### src/rtl/alu_sequencer.sv
// alu_sequencer: sequential front end for a 4-bit, 16-function combinational ALU.
// Takes one command at a time over a valid/ready interface. Drives registered
// operands and a registered select into the ALU and holds them for SETTLE cycles.
// It then captures the ALU result and carry and returns them over a valid/ready
// response interface. An accumulator keeps the last result, so a chained command
// can use it as operand A.
//
// Ports:
//   clk, rst_n              clock; synchronous active-low reset
//   cmd_valid/cmd_ready     command handshake
//   cmd_sel, cmd_a, cmd_b   function select and operands
//   cmd_chain               1 = operand A comes from the accumulator
//   alu_a, alu_b, alu_sel   registered ALU inputs
//   alu_y, alu_cout         ALU result and carry/borrow out
//   rsp_valid/rsp_ready     response handshake
//   rsp_y, rsp_cout         captured result and carry
//   rsp_zero                captured result is zero
//   rsp_seq                 sequence number of this response (wraps at 256)
module alu_sequencer #(
  parameter int WIDTH  = 4,
  parameter int SELW   = 4,
  parameter int SETTLE = 1
) (
  input  logic             clk,
  input  logic             rst_n,
  input  logic             cmd_valid,
  output logic             cmd_ready,
  input  logic [SELW-1:0]  cmd_sel,
  input  logic [WIDTH-1:0] cmd_a,
  input  logic [WIDTH-1:0] cmd_b,
  input  logic             cmd_chain,
  output logic [WIDTH-1:0] alu_a,
  output logic [WIDTH-1:0] alu_b,
  output logic [SELW-1:0]  alu_sel,
  input  logic [WIDTH-1:0] alu_y,
  input  logic             alu_cout,
  output logic             rsp_valid,
  input  logic             rsp_ready,
  output logic [WIDTH-1:0] rsp_y,
  output logic             rsp_cout,
  output logic             rsp_zero,
  output logic [7:0]       rsp_seq
);

  typedef enum logic [1:0] {IDLE, HOLD, RESP} state_t;

  localparam logic [3:0] SETTLE_C = 4'(SETTLE);

  state_t           state_q, state_d;
  logic [3:0]       cnt_q, cnt_d;
  logic [WIDTH-1:0] acc_q, acc_d;
  logic [7:0]       seq_q, seq_d;
  logic [WIDTH-1:0] alu_a_q, alu_a_d;
  logic [WIDTH-1:0] alu_b_q, alu_b_d;
  logic [SELW-1:0]  alu_sel_q, alu_sel_d;
  logic             rsp_valid_q, rsp_valid_d;
  logic [WIDTH-1:0] rsp_y_q, rsp_y_d;
  logic             rsp_cout_q, rsp_cout_d;
  logic             rsp_zero_q, rsp_zero_d;
  logic [7:0]       rsp_seq_q, rsp_seq_d;

  // State and datapath registers
  always_ff @(posedge clk) begin
    if (!rst_n) begin
      state_q     <= IDLE;
      cnt_q       <= '0;
      acc_q       <= '0;
      seq_q       <= '0;
      alu_a_q     <= '0;
      alu_b_q     <= '0;
      alu_sel_q   <= '0;
      rsp_valid_q <= 1'b0;
      rsp_y_q     <= '0;
      rsp_cout_q  <= 1'b0;
      rsp_zero_q  <= 1'b0;
      rsp_seq_q   <= '0;
    end else begin
      state_q     <= state_d;
      cnt_q       <= cnt_d;
      acc_q       <= acc_d;
      seq_q       <= seq_d;
      alu_a_q     <= alu_a_d;
      alu_b_q     <= alu_b_d;
      alu_sel_q   <= alu_sel_d;
      rsp_valid_q <= rsp_valid_d;
      rsp_y_q     <= rsp_y_d;
      rsp_cout_q  <= rsp_cout_d;
      rsp_zero_q  <= rsp_zero_d;
      rsp_seq_q   <= rsp_seq_d;
    end
  end

  // Next-state and next-datapath logic
  always_comb begin
    state_d     = state_q;
    cnt_d       = cnt_q;
    acc_d       = acc_q;
    seq_d       = seq_q;
    alu_a_d     = alu_a_q;
    alu_b_d     = alu_b_q;
    alu_sel_d   = alu_sel_q;
    rsp_valid_d = rsp_valid_q;
    rsp_y_d     = rsp_y_q;
    rsp_cout_d  = rsp_cout_q;
    rsp_zero_d  = rsp_zero_q;
    rsp_seq_d   = rsp_seq_q;
    case (state_q)
      IDLE: begin
        if (cmd_valid) begin
          alu_a_d   = cmd_chain ? acc_q : cmd_a;
          alu_b_d   = cmd_b;
          alu_sel_d = cmd_sel;
          cnt_d     = SETTLE_C;
          state_d   = HOLD;
        end
      end
      HOLD: begin
        cnt_d = cnt_q - 4'd1;
        // Last settle cycle: the ALU output has been stable long enough.
        if (cnt_q == 4'd1) begin
          rsp_y_d     = alu_y;
          rsp_cout_d  = alu_cout;
          rsp_zero_d  = (alu_y == '0);
          rsp_seq_d   = seq_q;
          acc_d       = alu_y;
          rsp_valid_d = 1'b1;
          state_d     = RESP;
        end
      end
      RESP: begin
        if (rsp_ready) begin
          rsp_valid_d = 1'b0;
          seq_d       = seq_q + 8'd1;
          state_d     = IDLE;
        end
      end
      default: state_d = IDLE;
    endcase
  end

  // Outputs. cmd_ready depends only on the state, and it is forced low while
  // reset is held.
  always_comb begin
    cmd_ready = rst_n && (state_q == IDLE);
    alu_a     = alu_a_q;
    alu_b     = alu_b_q;
    alu_sel   = alu_sel_q;
    rsp_valid = rsp_valid_q;
    rsp_y     = rsp_y_q;
    rsp_cout  = rsp_cout_q;
    rsp_zero  = rsp_zero_q;
    rsp_seq   = rsp_seq_q;
  end

endmodule

### config.mk
export PLATFORM = asap7
export DESIGN_NAME = alu_sequencer
export DESIGN_NICKNAME = d
export VERILOG_FILES = /design/src/rtl/alu_sequencer.sv
export SDC_FILE = /design/constraint.sdc
export NUM_CORES = 1
export LEC_CHECK = 0
export BUFFER_PORTS_ARGS = -buffer_cell BUFx2_ASAP7_75t_R
export CAP_MARGIN = 10
export CORE_ASPECT_RATIO = 0.7
export CORE_UTILIZATION = 45
export CORNER = TC
export DETAILED_ROUTE_END_ITERATION = 8
export GPL_ROUTABILITY_DRIVEN = 0
export PLACE_DENSITY = 0.71
export RECOVER_POWER = 25
export SLEW_MARGIN = 20
export SYNTH_ARGS = -nofsm -noshare
export SYNTH_HDL_FRONTEND = slang
export SYNTH_SLANG_ARGS = --single-unit
### constraint.sdc
# times in ps, capacitances in fF
create_clock -name clk -period 490 [get_ports clk]
set_input_delay 98 -clock clk [delete_from_list [all_inputs] [get_ports clk]]
set_output_delay 98 -clock clk [all_outputs]
set_load 10 [all_outputs]
==> results.txt, run 1 <==
----------------------------------------------------
[Timing]
  Hold violation count in the final report ... 0
  Final Cycle Share ... 68.3%
  Setup skew after layout ... 4.55 ps
  Post-layout min period ... 335 ps
  Final-report setup violation count ... 0
  Slew Limit Headroom ... 63.6%
  Highest clock rate ... 2990 MHz
  Setup repair after global routing missed its margin ... false
  Slew at the pin closest to its max-slew limit ... 117 ps
  Sum Neg Setup Slack ... 0 ps
  Slew Limit Fails ... 0

[Global routing]
  Number of global-route vias before repair ... 1807
  First-pass GRT wire length ... 779 um
  Overall track demand over capacity in global routing ... 6.55%
  Maximum number of pins on one net before global-route repair ... 38
  Global-route congestion overflow total ... 0

[Synthesis]
  Synthesized instance count ... 211
  Netlist cell types ... 26
  Largest area contributor in the synthesized netlist ... DFFHQNx1
  Post-synthesis sequential element count ... 41
  Cell area after synthesis ... 27.0 um^2
  Syn avg cell area ... 0.128 um^2
  Top cell type's share of synthesized area ... 44.2%
  Top area cells in the synthesized netlist ... DFFHQNx1 44%, OA211x2 12%, INVx1 7.1%, OR3x1 5.2%, OA21x2 3.8%
  Register area share after synthesis ... 44.2%
  Number of warnings reported in the yosys synthesis log ... 1
  Number of nets produced by synthesis ... 233

[Place]
  Instance area after placement ... 31.0 um^2
  Sum of net half-perimeters after detailed placement ... 360 um
  Count of buffers inserted at the top-level ports ... 49

[Layout]
  Antenna diode count ... 0
  Commonest non-fill, non-tap cell in the layout ... BUFx2
  Final nets ... 278
  Commonest non-fill, non-tap cells in the layout ... 56 x BUFx2, 45 x INVx1, 41 x DFFHQNx1
  Share of layout cells above drive strength 1 ... 44.9%
  Finished Cell Area ... 31.5 um^2
  Synthesis-to-finish area growth ... 16.3%

[CTS]
  Number of sinks handled by clock tree synthesis ... 41
  CTS tree ... built
  Root buf cell ... BUFx2
  Number of buffers created by CTS ... 5
  H-Tree Level Count ... 2
  Resized cells post-CTS ... 0
  Number of buffers between clock root and the deepest sink ... 2
  Number of hold buffers added after cts ... 0
  Clock-pin slew on the worst setup and hold paths ... 36 ps
  Clock latency of the later-clocked register in the worst-skew pair ... 53 ps
  Count of buffers added by post-CTS timing repair for setup ... 0

[Floorplan]
  CORE AREA ... 57.3 um^2
  Die Ht ... 8.49 um
  Horizontal die dimension ... 11.3 um
  Die footprint ... 95.6 um^2
  Starting density of the core ... 47.2%
  Ports placed on the boundary ... 50
  Standard-cell rows ... 23

[Power]
  Fraction of power spent switching nets ... 34.2%
  Proportion of power drawn by flip-flops and latches ... 51.0%
  Largest vdd supply drop ... 2.76 mV
  Combinational Power Share ... 27.9%
  Static Leakage ... 0.0275 uW
  Clk network pwr share ... 21.1%
  Net load switching power ... 76.1 uW
  Power density cells ... 7080 mW/mm^2
  Internal power contribution ... 147 uW

[Worst setup path]
  Crit start category ... flop
  Kind of critical path ... reg -> reg
  Reg-to-reg endpoint ... rsp_seq[0]$_SDFFE_PN0P_
  Biggest cell delay along the critical path ... 88 ps
  Data required time of the critical path ... 542 ps
  Startpoint of the worst register-to-register path ... state_q[0]$_SDFFE_PN0P_
  Worst-path cell with the longest stage delay ... DFFHQNx1
  Setup crit end kind ... flop
  Worst r2r path cells ... 4
  Internal reg-to-reg setup slack ... 155 ps
  Largest fanout on the critical path ... 16
  Data arrival time of the critical path ... 387 ps
  Critical path cell sequence ... INVx1 -> NAND2x1 -> NOR2x1 -> OA211x2

[Min path]
  Number of stages on the worst hold path ... 1
  Startpoint of the lowest-slack hold path ... alu_a[0]$_SDFFE_PN0P_
  Worst Hold Path EP ... alu_a[0]$_SDFFE_PN0P_
  Hold Path Class ... reg -> reg

[Route]
  DRC marker count from the first detailed-route iteration ... 77
  Routed len/inst ... 1.64 um
  Total number of vias ... 1977
  Number of iterations in the first detailed-routing pass ... 2
  Number of vias per cell after detailed routing ... 6.55
  Final WL ... 496 um
  Antenna Violating Nets Remaining ... 0
  Drt drc ... 0

[Run status]
  Status ... complete, no violations

[Job]
  Max Cap Violations ... 0

----------------------------------------------------
==> cells by family after synthesis <==
kind of cell	share of synthesized area, %
buf+inv	11.6
compound gates	23.1
flops	44.2
simple gates	20.5
xor+xnor	0.593
==> per-layer routing <==
layer	share of wire (%)	GRT usage [%]	wire, um	vias to the layer above
M1	-	-	-	797
M2	41	15.3	205	1019
M3	40	11.1	198	130
M4	13	3.63	65	31
M5	5.2	2.22	26	0
M6	0	0	0	0
M7	0	0	0	-
==> critical path: cells and delay by family, from the launching register on <==
kind | cells | cell delay, ps
compound gates | 1 | 56
simple gates | 2 | 147
buf+inv | 1 | 37
flops | 1 | 88
==> stage by stage <==
stage / power (uW) / worst slack, ps / std cells / hold WS (ps) / utilization (%)
after floorplan: 170 / 173 / 211 / 56.4 / -
after global placement: 181 / 161 / 295 / 58.3 / 54.0
after detailed placement: 181 / 161 / 295 / 58.2 / 54.0
after CTS: 224 / 161 / 302 / 58.0 / 55.0
after global routing: 229 / 139 / 302 / 58.7 / 54.9
final: 223 / 155 / 302 / 57.0 / 54.9
==> cell usage after synthesis <==
master,count
AO21x1,2
OAI22x1,1
OR4x1,1
AND3x1,8
NAND2x1,5
BUFx2,6
AOI21x1,4
AND5x1,2
BUFx6f,2
AND4x1,2
OR4x2,1
DFFHQNx1,41
AOI211x1,4
OA21x2,10
AO31x2,2
INVx3,2
OA211x2,28
AND2x2,5
XNOR2x2,1
OR3x1,16
NOR2x1,5
NAND3x1,1
BUFx3,4
OR5x1,3
OR2x2,11
INVx1,44
==> how the worst max path moves through the flow <==
stage,startpoint,endpoint
global route,state_q[0]$_SDFFE_PN0P_,rsp_y[0]$_SDFFE_PN0P_
floorplan,rst_n,cmd_ready
detailed placement,rst_n,cmd_ready
CTS,rst_n,cmd_ready
global placement,rst_n,cmd_ready
finish,state_q[0]$_SDFFE_PN0P_,rsp_seq[0]$_SDFFE_PN0P_
==> cell type report <==
class	instances	area, um^2
Clock buffer	7	0.554
Fill cell	329	25.9
Inverter	46	2.04
Multi-Input combinational cell	112	11.9
Sequential cell	41	12.0
Tap cell	46	1.34
Timing Repair Buffer	50	3.65
==> power groups by stage <==
stage | logic [uW] | clock network, uW | registers (uW)
floorplan | 53.6 | 0 | 117
global placement | 62.5 | 0 | 118
detailed placement | 62.6 | 0 | 118
CTS | 62.9 | 47.3 | 114
global route | 64.6 | 50.4 | 114
finish | 62.2 | 46.9 | 114
==> flip-flops by register name (all words and copies together) (netlist names) <==
name       count
alu_sel        4
rsp_valid      1
alu_b          4
rsp_y          4
cnt_q          4
rsp_zero       1
rsp_seq        8
state_q        2
seq_q          8
rsp_cout       1
alu_a          4
No activity file was read; power rests on OpenSTA's default activity.
==> run 2: changes to the inputs <==
--- a/config.mk
+++ b/config.mk
@@ -5,6 +5,7 @@
 export SDC_FILE = /design/constraint.sdc
 export NUM_CORES = 1
 export LEC_CHECK = 0
+export ABC_AREA = 1
 export BUFFER_PORTS_ARGS = -buffer_cell BUFx2_ASAP7_75t_R
 export CAP_MARGIN = 10
 export CORE_ASPECT_RATIO = 0.7
@@ -12,7 +13,7 @@
 export CORNER = TC
 export DETAILED_ROUTE_END_ITERATION = 8
 export GPL_ROUTABILITY_DRIVEN = 0
-export PLACE_DENSITY = 0.71
+export PLACE_DENSITY = 0.73
 export RECOVER_POWER = 25
 export SLEW_MARGIN = 20
 export SYNTH_ARGS = -nofsm -noshare
==> constraint.sdc (replaced) <==
# times in ps, capacitances in fF
create_clock -name clk -period 300 [get_ports clk]
set_input_delay 60 -clock clk [delete_from_list [all_inputs] [get_ports clk]]
set_output_delay 60 -clock clk [all_outputs]
set_load 10 [all_outputs]
==> run 2 against run 1 <==
Wire length is 2.8% lower; flip-flop and latch count stayed put; cell area is 5.1% higher; clock power is 61% higher; setup slack worse by 140 ps; non-clock buffer count is 5 higher; clock skew is 0.20 ps lower; global-route usage is 0.32 points lower; critical endpoint is now alu_a[0]$_SDFFE_PN0P_; utilization is 0.87 points lower; synthesized area is 5.5% higher; critical path depth stayed put; total power is 62% higher.
==> results.txt, run 2 <==
----------------------------------------------------
[Floorplan]
  Standard-cell rows ... 24 (was 23)
  CORE AREA ... 61.2 um^2 (was 57.3 um^2)
  Horizontal die dimension ... 11.5 um (was 11.3 um)
  Ports placed on the boundary ... 50 (unchanged)
  Die Ht ... 8.66 um (was 8.49 um)
  Starting density of the core ... 46.6% (was 47.2%)
  Die footprint ... 99.8 um^2 (was 95.6 um^2)

[Route]
  Routed len/inst ... 1.52 um (was 1.64 um)
  Number of vias per cell after detailed routing ... 5.88 (was 6.55)
  Antenna Violating Nets Remaining ... 0 (unchanged)
  Drt drc ... 0 (unchanged)
  Total number of vias ... 1870 (was 1977)
  M4 Routed Length ... 38 um (was 65 um)
  Final WL ... 482 um (was 496 um)
  Routed length on M2 ... 217 um (was 205 um)
  DRC marker count from the first detailed-route iteration ... 47 (was 77)
  M3 wire len ... 204 um (was 198 um)
  Number of iterations in the first detailed-routing pass ... 3 (was 2)

[Layout]
  Fill count ... 335 (was 329)
  Share of layout cells above drive strength 1 ... 35.2% (was 44.9%)
  Layout Cells excl Fill ... 318 (was 302)
  Final nets ... 292 (was 278)
  Antenna diode count ... 0 (unchanged)
  Finished Cell Area ... 33.1 um^2 (was 31.5 um^2)
  Commonest non-fill, non-tap cells in the layout ... 55 x BUFx2, 41 x INVx1, 41 x DFFHQNx1 (was 56 x BUFx2, 45 x INVx1, 41 x DFFHQNx1)
  Commonest non-fill, non-tap cell in the layout ... BUFx2 (unchanged)
  Synthesis-to-finish area growth ... 15.9% (was 16.3%)
  Fin util ... 54.0% (was 54.9%)

[Worst setup path]
  Critical Path Source ... state_q[1]$_SDFFE_PN0P_ (was state_q[0]$_SDFFE_PN0P_)
  Startpoint of the worst register-to-register path ... state_q[1]$_SDFFE_PN0P_ (was state_q[0]$_SDFFE_PN0P_)
  Biggest cell delay along the critical path ... 85 ps (was 88 ps)
  Worst r2r path cells ... 4 (unchanged)
  Data arrival time of the critical path ... 318 ps (was 387 ps)
  Setup crit end kind ... flop (unchanged)
  Worst setup path end ... alu_a[0]$_SDFFE_PN0P_ (was rsp_seq[0]$_SDFFE_PN0P_)
  Reg-to-reg endpoint ... alu_a[0]$_SDFFE_PN0P_ (was rsp_seq[0]$_SDFFE_PN0P_)
  Largest fanout on the critical path ... 15 (was 16)
  Crit start category ... flop (unchanged)
  Critical path cell sequence ... AND3x1 -> INVx2 -> AO21x1 -> AOI21x1 (was INVx1 -> NAND2x1 -> NOR2x1 -> OA211x2)
  Internal reg-to-reg setup slack ... 20 ps (was 155 ps)
  Data required time of the critical path ... 338 ps (was 542 ps)
  Worst-path cell with the longest stage delay ... AND3x1 (was DFFHQNx1)
  Kind of critical path ... reg -> reg (unchanged)

[CTS]
  Count of buffers added by post-CTS timing repair for setup ... 0 (unchanged)
  Clock latency of the later-clocked register in the worst-skew pair ... 53 ps (about the same)
  Root buf cell ... BUFx2 (unchanged)
  Number of sinks handled by clock tree synthesis ... 41 (unchanged)
  CTS tree ... built (unchanged)
  Number of buffers between clock root and the deepest sink ... 2 (unchanged)
  Clock-pin slew on the worst setup and hold paths ... 35 ps (was 36 ps)
  Resized cells post-CTS ... 0 (unchanged)
  Number of hold buffers added after cts ... 0 (unchanged)
  Number of buffers created by CTS ... 5 (unchanged)
  H-Tree Level Count ... 2 (unchanged)

[Timing]
  Post-layout min period ... 280 ps (was 335 ps)
  Highest clock rate ... 3570 MHz (was 2990 MHz)
  Final-report setup violation count ... 0 (unchanged)
  Slew at the pin closest to its max-slew limit ... 127 ps (was 117 ps)
  Hold violation count in the final report ... 0 (unchanged)
  Slew Limit Headroom ... 60.3% (was 63.6%)
  Setup skew after layout ... 4.35 ps (was 4.55 ps)
  Slew Limit Fails ... 0 (unchanged)
  Setup repair after global routing missed its margin ... false (unchanged)
  Sum Neg Setup Slack ... 0 ps (unchanged)
  Final Cycle Share ... 93.4% (was 68.3%)

[Global routing]
  Global-route congestion overflow total ... 0 (unchanged)
  Maximum number of pins on one net before global-route repair ... 16 (was 38)
  First-pass GRT wire length ... 808 um (was 779 um)
  Number of global-route vias before repair ... 1778 (was 1807)
  Overall track demand over capacity in global routing ... 6.23% (was 6.55%)

[Place]
  Total instance count after detailed placement ... 311 (was 295)
  Instance area after placement ... 32.8 um^2 (was 31.0 um^2)
  Count of buffers inserted at the top-level ports ... 49 (unchanged)
  Sum of net half-perimeters after detailed placement ... 384 um (was 360 um)

[Synthesis]
  Number of nets produced by synthesis ... 239 (was 233)
  List of most frequent post-synthesis cells ... 41 x DFFHQNx1, 41 x INVx1, 26 x AOI21x1, 26 x OA21x2 (was 44 x INVx1, 41 x DFFHQNx1, 28 x OA211x2)
  Top area cells in the synthesized netlist ... DFFHQNx1 42%, AOI21x1 11%, OA21x2 9.3%, OAI21x1 7.4%, INVx1 6.3% (was DFFHQNx1 44%, OA211x2 12%, INVx1 7.1%, OR3x1 5.2%, OA21x2 3.8%)
  Main synth FF type ... DFFHQNx1 (unchanged)
  Number of warnings reported in the yosys synthesis log ... 1 (unchanged)
  Post-synthesis sequential element count ... 41 (unchanged)
  Register area share after synthesis ... 41.9% (was 44.2%)
  Synth async-reset ratio ... 0% (unchanged)
  Netlist cell types ... 27 (was 26)
  Largest area contributor in the synthesized netlist ... DFFHQNx1 (unchanged)
  Top cell type's share of synthesized area ... 41.9% (was 44.2%)
  Cell area after synthesis ... 28.5 um^2 (was 27.0 um^2)
  Syn avg cell area ... 0.131 um^2 (was 0.128 um^2)
  Synthesized instance count ... 217 (was 211)

[Power]
  Largest vdd supply drop ... 2.40 mV (was 2.76 mV)
  Overall power after layout ... 360 uW (was 223 uW)
  Static Leakage ... 0.0279 uW (was 0.0275 uW)
  Power density cells ... 10900 mW/mm^2 (was 7080 mW/mm^2)

[Min path]
  Hold Path Class ... in -> reg (was reg -> reg)

[Job]
  Max Cap Violations ... 0 (unchanged)

[Run status]
  Status ... complete, no violations (unchanged)

----------------------------------------------------
-- run 2: cell count changes after synthesis, sizes merged, moves of 4 or more --
cell and delta:
OR3 -15, OA21 +16, NAND2 +14, OR2 -10, NOR2 +9, AND3 -4
OA211 -28, AOI21 +22, OAI21 +18
-- run 2: cells by family (layout without fill, tap and decap cells) --
kind of cell	Yosys count	count (layout)	share of synthesized area [%]
DFF	41	41	41.9
AOI/OAI and AO/OA	76	76	29.4
buffers and inverters	53	106	11.5
and+or+nand+nor	47	47	17.1
-- run 2: power by group --
group	switching, uW	total (uW)	internal, uW
sequential	8.03	185	177
clock	49.3	75.7	26.4
combinational	66.6	99.7	33.0
total	124	360	236
-- run 2: how the worst min path moves through the flow --
stage,startpoint,endpoint,slack (ps),cells past startpoint
after floorplan,rsp_cout$_SDFFE_PN0P_,rsp_cout$_SDFFE_PN0P_,51,1
after global placement,rsp_seq[2]$_SDFFE_PN0P_,rsp_seq[2]$_SDFFE_PN0P_,53,1
after detailed placement,rsp_seq[0]$_SDFFE_PN0P_,rsp_seq[0]$_SDFFE_PN0P_,53,1
after CTS,alu_cout,rsp_cout$_SDFFE_PN0P_,23,3
after global routing,cmd_sel[2],alu_sel[2]$_SDFFE_PN0P_,18,2
final,alu_cout,rsp_cout$_SDFFE_PN0P_,24,3
-- run 2: through the flow --
| step | hold WS [ps] | setup slack [ps] |
|---|---|---|
| after floorplan | 51.3 | 67.8 |
| final | 24.3 | 19.8 |
| after global placement | 52.9 | 54.6 |
| after detailed placement | 53.2 | 49.0 |
| after CTS | 23.4 | 23.0 |
| after global routing | 18.4 | 10.3 |
-- run 2: cell type report --
cell class / count / area [um^2] / area share, %
multi-input combinational: 123 / 13.0 / 39.2
timing repair buffer: 55 / 4.16 / 12.6
tap: 48 / 1.40 / 4.23
inverter: 44 / 2.03 / 6.13
clock buffer: 7 / 0.554 / 1.68
sequential: 41 / 12.0 / 36.2
-- run 2: worst max-delay path: cells and delay by family, from the launching register on --
kind	cells	cell delay [ps]
AND/OR/NAND/NOR	1	85
flip-flops	1	82
AO/OA/AOI/OAI	2	49
buffers and inverters	1	47
-- run 2: routing by layer --
metal	part of all wire (%)	vias up	GRT usage, %
M1	-	791	-
M4	7.9	35	2.59
M3	42	90	10.5
M5	4.4	0	2.27
M2	45	954	15.3
M7	0	-	0
M6	0	0	0
==> run 3: changes to the inputs <==
--- a/config.mk
+++ b/config.mk
@@ -5,12 +5,12 @@
 export SDC_FILE = /design/constraint.sdc
 export NUM_CORES = 1
 export LEC_CHECK = 0
-export ABC_AREA = 1
 export BUFFER_PORTS_ARGS = -buffer_cell BUFx2_ASAP7_75t_R
 export CAP_MARGIN = 10
 export CORE_ASPECT_RATIO = 0.7
 export CORE_UTILIZATION = 45
 export CORNER = TC
+export CTS_CLUSTER_SIZE = 12
 export DETAILED_ROUTE_END_ITERATION = 8
 export GPL_ROUTABILITY_DRIVEN = 0
 export PLACE_DENSITY = 0.73
==> run 3 against run 2 <==
Cell area shrank 3.2%; wire length grew 8.1%; count of clock-buffer cells in the layout grew 1; global-route usage grew 0.59 points; sequential power is essentially flat; sequential share of layout area grew 1.2 points; clock skew is essentially flat; die area shrank 4.2%; utilization grew 1.8 points; via count grew 7.0%; largest cell class is now registers.
==> results.txt, run 3 (synthesized netlist as in run 1, its figures left out) <==
----------------------------------------------------
[Run status]
  Status ... complete, no violations (unchanged)

[Global routing]
  Global-route congestion overflow total ... 0 (unchanged)
  Overall track demand over capacity in global routing ... 6.82% (was 6.23%)
  Number of global-route vias before repair ... 1831 (was 1778)
  Maximum number of pins on one net before global-route repair ... 23 (was 16)
  First-pass GRT wire length ... 823 um (was 808 um)

[Timing]
  Hold violation count in the final report ... 0 (unchanged)
  Slew Limit Headroom ... 65.7% (was 60.3%)
  Final-report setup violation count ... 0 (unchanged)
  Setup skew after layout ... 4.33 ps (was 4.35 ps)
  Final Cycle Share ... 93.1% (was 93.4%)
  Post-layout min period ... 279 ps (was 280 ps)
  Setup repair after global routing missed its margin ... false (unchanged)
  Slew at the pin closest to its max-slew limit ... 110 ps (was 127 ps)
  Sum Neg Setup Slack ... 0 ps (unchanged)
  Slew Limit Fails ... 0 (unchanged)
  Highest clock rate ... 3580 MHz (was 3570 MHz)

[CTS]
  Clock latency of the later-clocked register in the worst-skew pair ... 54 ps (was 53 ps)
  Resized cells post-CTS ... 0 (unchanged)
  CTS tree ... built (unchanged)
  Number of buffers created by CTS ... 5 (unchanged)
  Number of sinks handled by clock tree synthesis ... 41 (unchanged)
  Count of buffers added by post-CTS timing repair for setup ... 0 (unchanged)
  Number of hold buffers added after cts ... 0 (unchanged)
  Number of buffers between clock root and the deepest sink ... 2 (unchanged)
  H-Tree Level Count ... 2 (unchanged)
  Clock-pin slew on the worst setup and hold paths ... 35 ps (about the same)
  Root buf cell ... BUFx2 (unchanged)

[Worst setup path]
  Startpoint of the worst register-to-register path ... state_q[0]$_SDFFE_PN0P_ (was state_q[1]$_SDFFE_PN0P_)
  Crit start category ... flop (unchanged)
  Largest fanout on the critical path ... 9 (was 15)
  Critical Path Source ... state_q[0]$_SDFFE_PN0P_ (was state_q[1]$_SDFFE_PN0P_)
  Kind of critical path ... reg -> out (was reg -> reg)
  Data arrival time of the critical path ... 219 ps (was 318 ps)
  Data required time of the critical path ... 240 ps (was 338 ps)
  Setup crit end kind ... output pin (was flop)

[Route]
  Routed len/inst ... 1.70 um (was 1.52 um)
  Antenna Violating Nets Remaining ... 0 (unchanged)
  Number of vias per cell after detailed routing ... 6.54 (was 5.88)
  DRC marker count from the first detailed-route iteration ... 47 (unchanged)
  Drt drc ... 0 (unchanged)
  Total number of vias ... 2000 (was 1870)
  Final WL ... 521 um (was 482 um)
  Number of iterations in the first detailed-routing pass ... 3 (unchanged)

[Place]
  Count of buffers inserted at the top-level ports ... 49 (unchanged)
  Sum of net half-perimeters after detailed placement ... 389 um (was 384 um)
  Total instance count after detailed placement ... 298 (was 311)

[Min path]
  Startpoint of the lowest-slack hold path ... rst_n (was alu_cout)
  Hold Path Class ... in -> reg (unchanged)

[Floorplan]
  Standard-cell rows ... 23 (was 24)
  Die footprint ... 95.6 um^2 (was 99.8 um^2)
  Starting density of the core ... 47.2% (was 46.6%)
  CORE AREA ... 57.3 um^2 (was 61.2 um^2)
  Horizontal die dimension ... 11.3 um (was 11.5 um)
  Ports placed on the boundary ... 50 (unchanged)
  Die Ht ... 8.49 um (was 8.66 um)

[Layout]
  Layout Cells excl Fill ... 306 (was 318)
  Commonest non-fill, non-tap cell in the layout ... BUFx2 (unchanged)
  Commonest non-fill, non-tap cells in the layout ... 57 x BUFx2, 45 x INVx1, 41 x DFFHQNx1 (was 55 x BUFx2, 41 x INVx1, 41 x DFFHQNx1)
  Share of layout cells above drive strength 1 ... 46.2% (was 35.2%)
  Final nets ... 281 (was 292)
  Synthesis-to-finish area growth ... 18.4% (was 15.9%)
  Antenna diode count ... 0 (unchanged)

[Power]
  Largest vdd supply drop ... 5.10 mV (was 2.40 mV)
  Static Leakage ... 0.0284 uW (was 0.0279 uW)
  Power density cells ... 12200 mW/mm^2 (was 10900 mW/mm^2)

[Job]
  Max Cap Violations ... 0 (unchanged)

----------------------------------------------------
==> run 3: cell count changes in the layout (fill, tap and decap cells not counted), sizes merged, moves of 14 or more <==
| cell | previous run | this run |
|---|---|---|
| AOI21 | 26 | 4 |
| NAND2 | 19 | 5 |
| OA21 | 26 | 10 |
| OA211 | 0 | 28 |
| OAI21 | 18 | 0 |
| OR3 | 1 | 16 |
==> run 3: worst paths after layout <==
path | end | cells after the start | slack (ps)
worst max-delay path | cmd_ready | 2 | 21
worst min-delay path | seq_q[1]$_SDFFE_PN0P_ | 2 | 41
worst max register to register | rsp_seq[6]$_SDFFE_PN0P_ | 4 | 27
worst min register to register | alu_a[1]$_SDFFE_PN0P_ | 1 | 57
==> run 3: stage by stage <==
stage / hold slack [ps] / power [uW] / worst slack, ps / util (%) / instance area (um^2)
after detailed placement: 58.7 / 297 / 51.6 / 54.5 / 31.2
final: 41.3 / 389 / 20.6 / 55.8 / 32.0
after floorplan: 56.4 / 278 / 58.4 / - / 27.0
after global routing: 38.8 / 398 / 10.9 / 55.8 / 32.0
after CTS: 40.3 / 391 / 14.5 / 55.9 / 32.1
after global placement: 58.5 / 297 / 52.5 / 54.5 / 31.2
==> run 3: report_power, final <==
part | total [uW] | internal [uW] | switching [uW] | leakage, uW
clock | 99.8 | 48.1 | 51.7 | 0.00102
combinational | 104 | 36.4 | 67.2 | 0.0182
sequential | 186 | 178 | 7.65 | 0.00913
==> run 3: final cells by class <==
type,instances,area [um^2]
Tap cell,46,1.34
Inverter,46,2.04
Fill cell,328,25.3
Timing Repair Buffer,53,3.89
Sequential cell,41,12.0
Clock buffer,8,0.846
Multi-Input combinational cell,112,11.9
==> run 3: critical path, stage by stage (launching register included) <==
cell      delay (ps)
DFFHQNx1          90
AND3x1            37
BUFx2             38
==> run 3: per-layer routing <==
metal | track usage, % | vias to the layer above | routed length (um)
M6 | 0 | 0 | 0
M7 | 0 | - | 0
M1 | - | 804 | -
M4 | 3.25 | 30 | 52
M3 | 11.7 | 119 | 207
M5 | 2.22 | 0 | 28
M2 | 16.4 | 1047 | 232
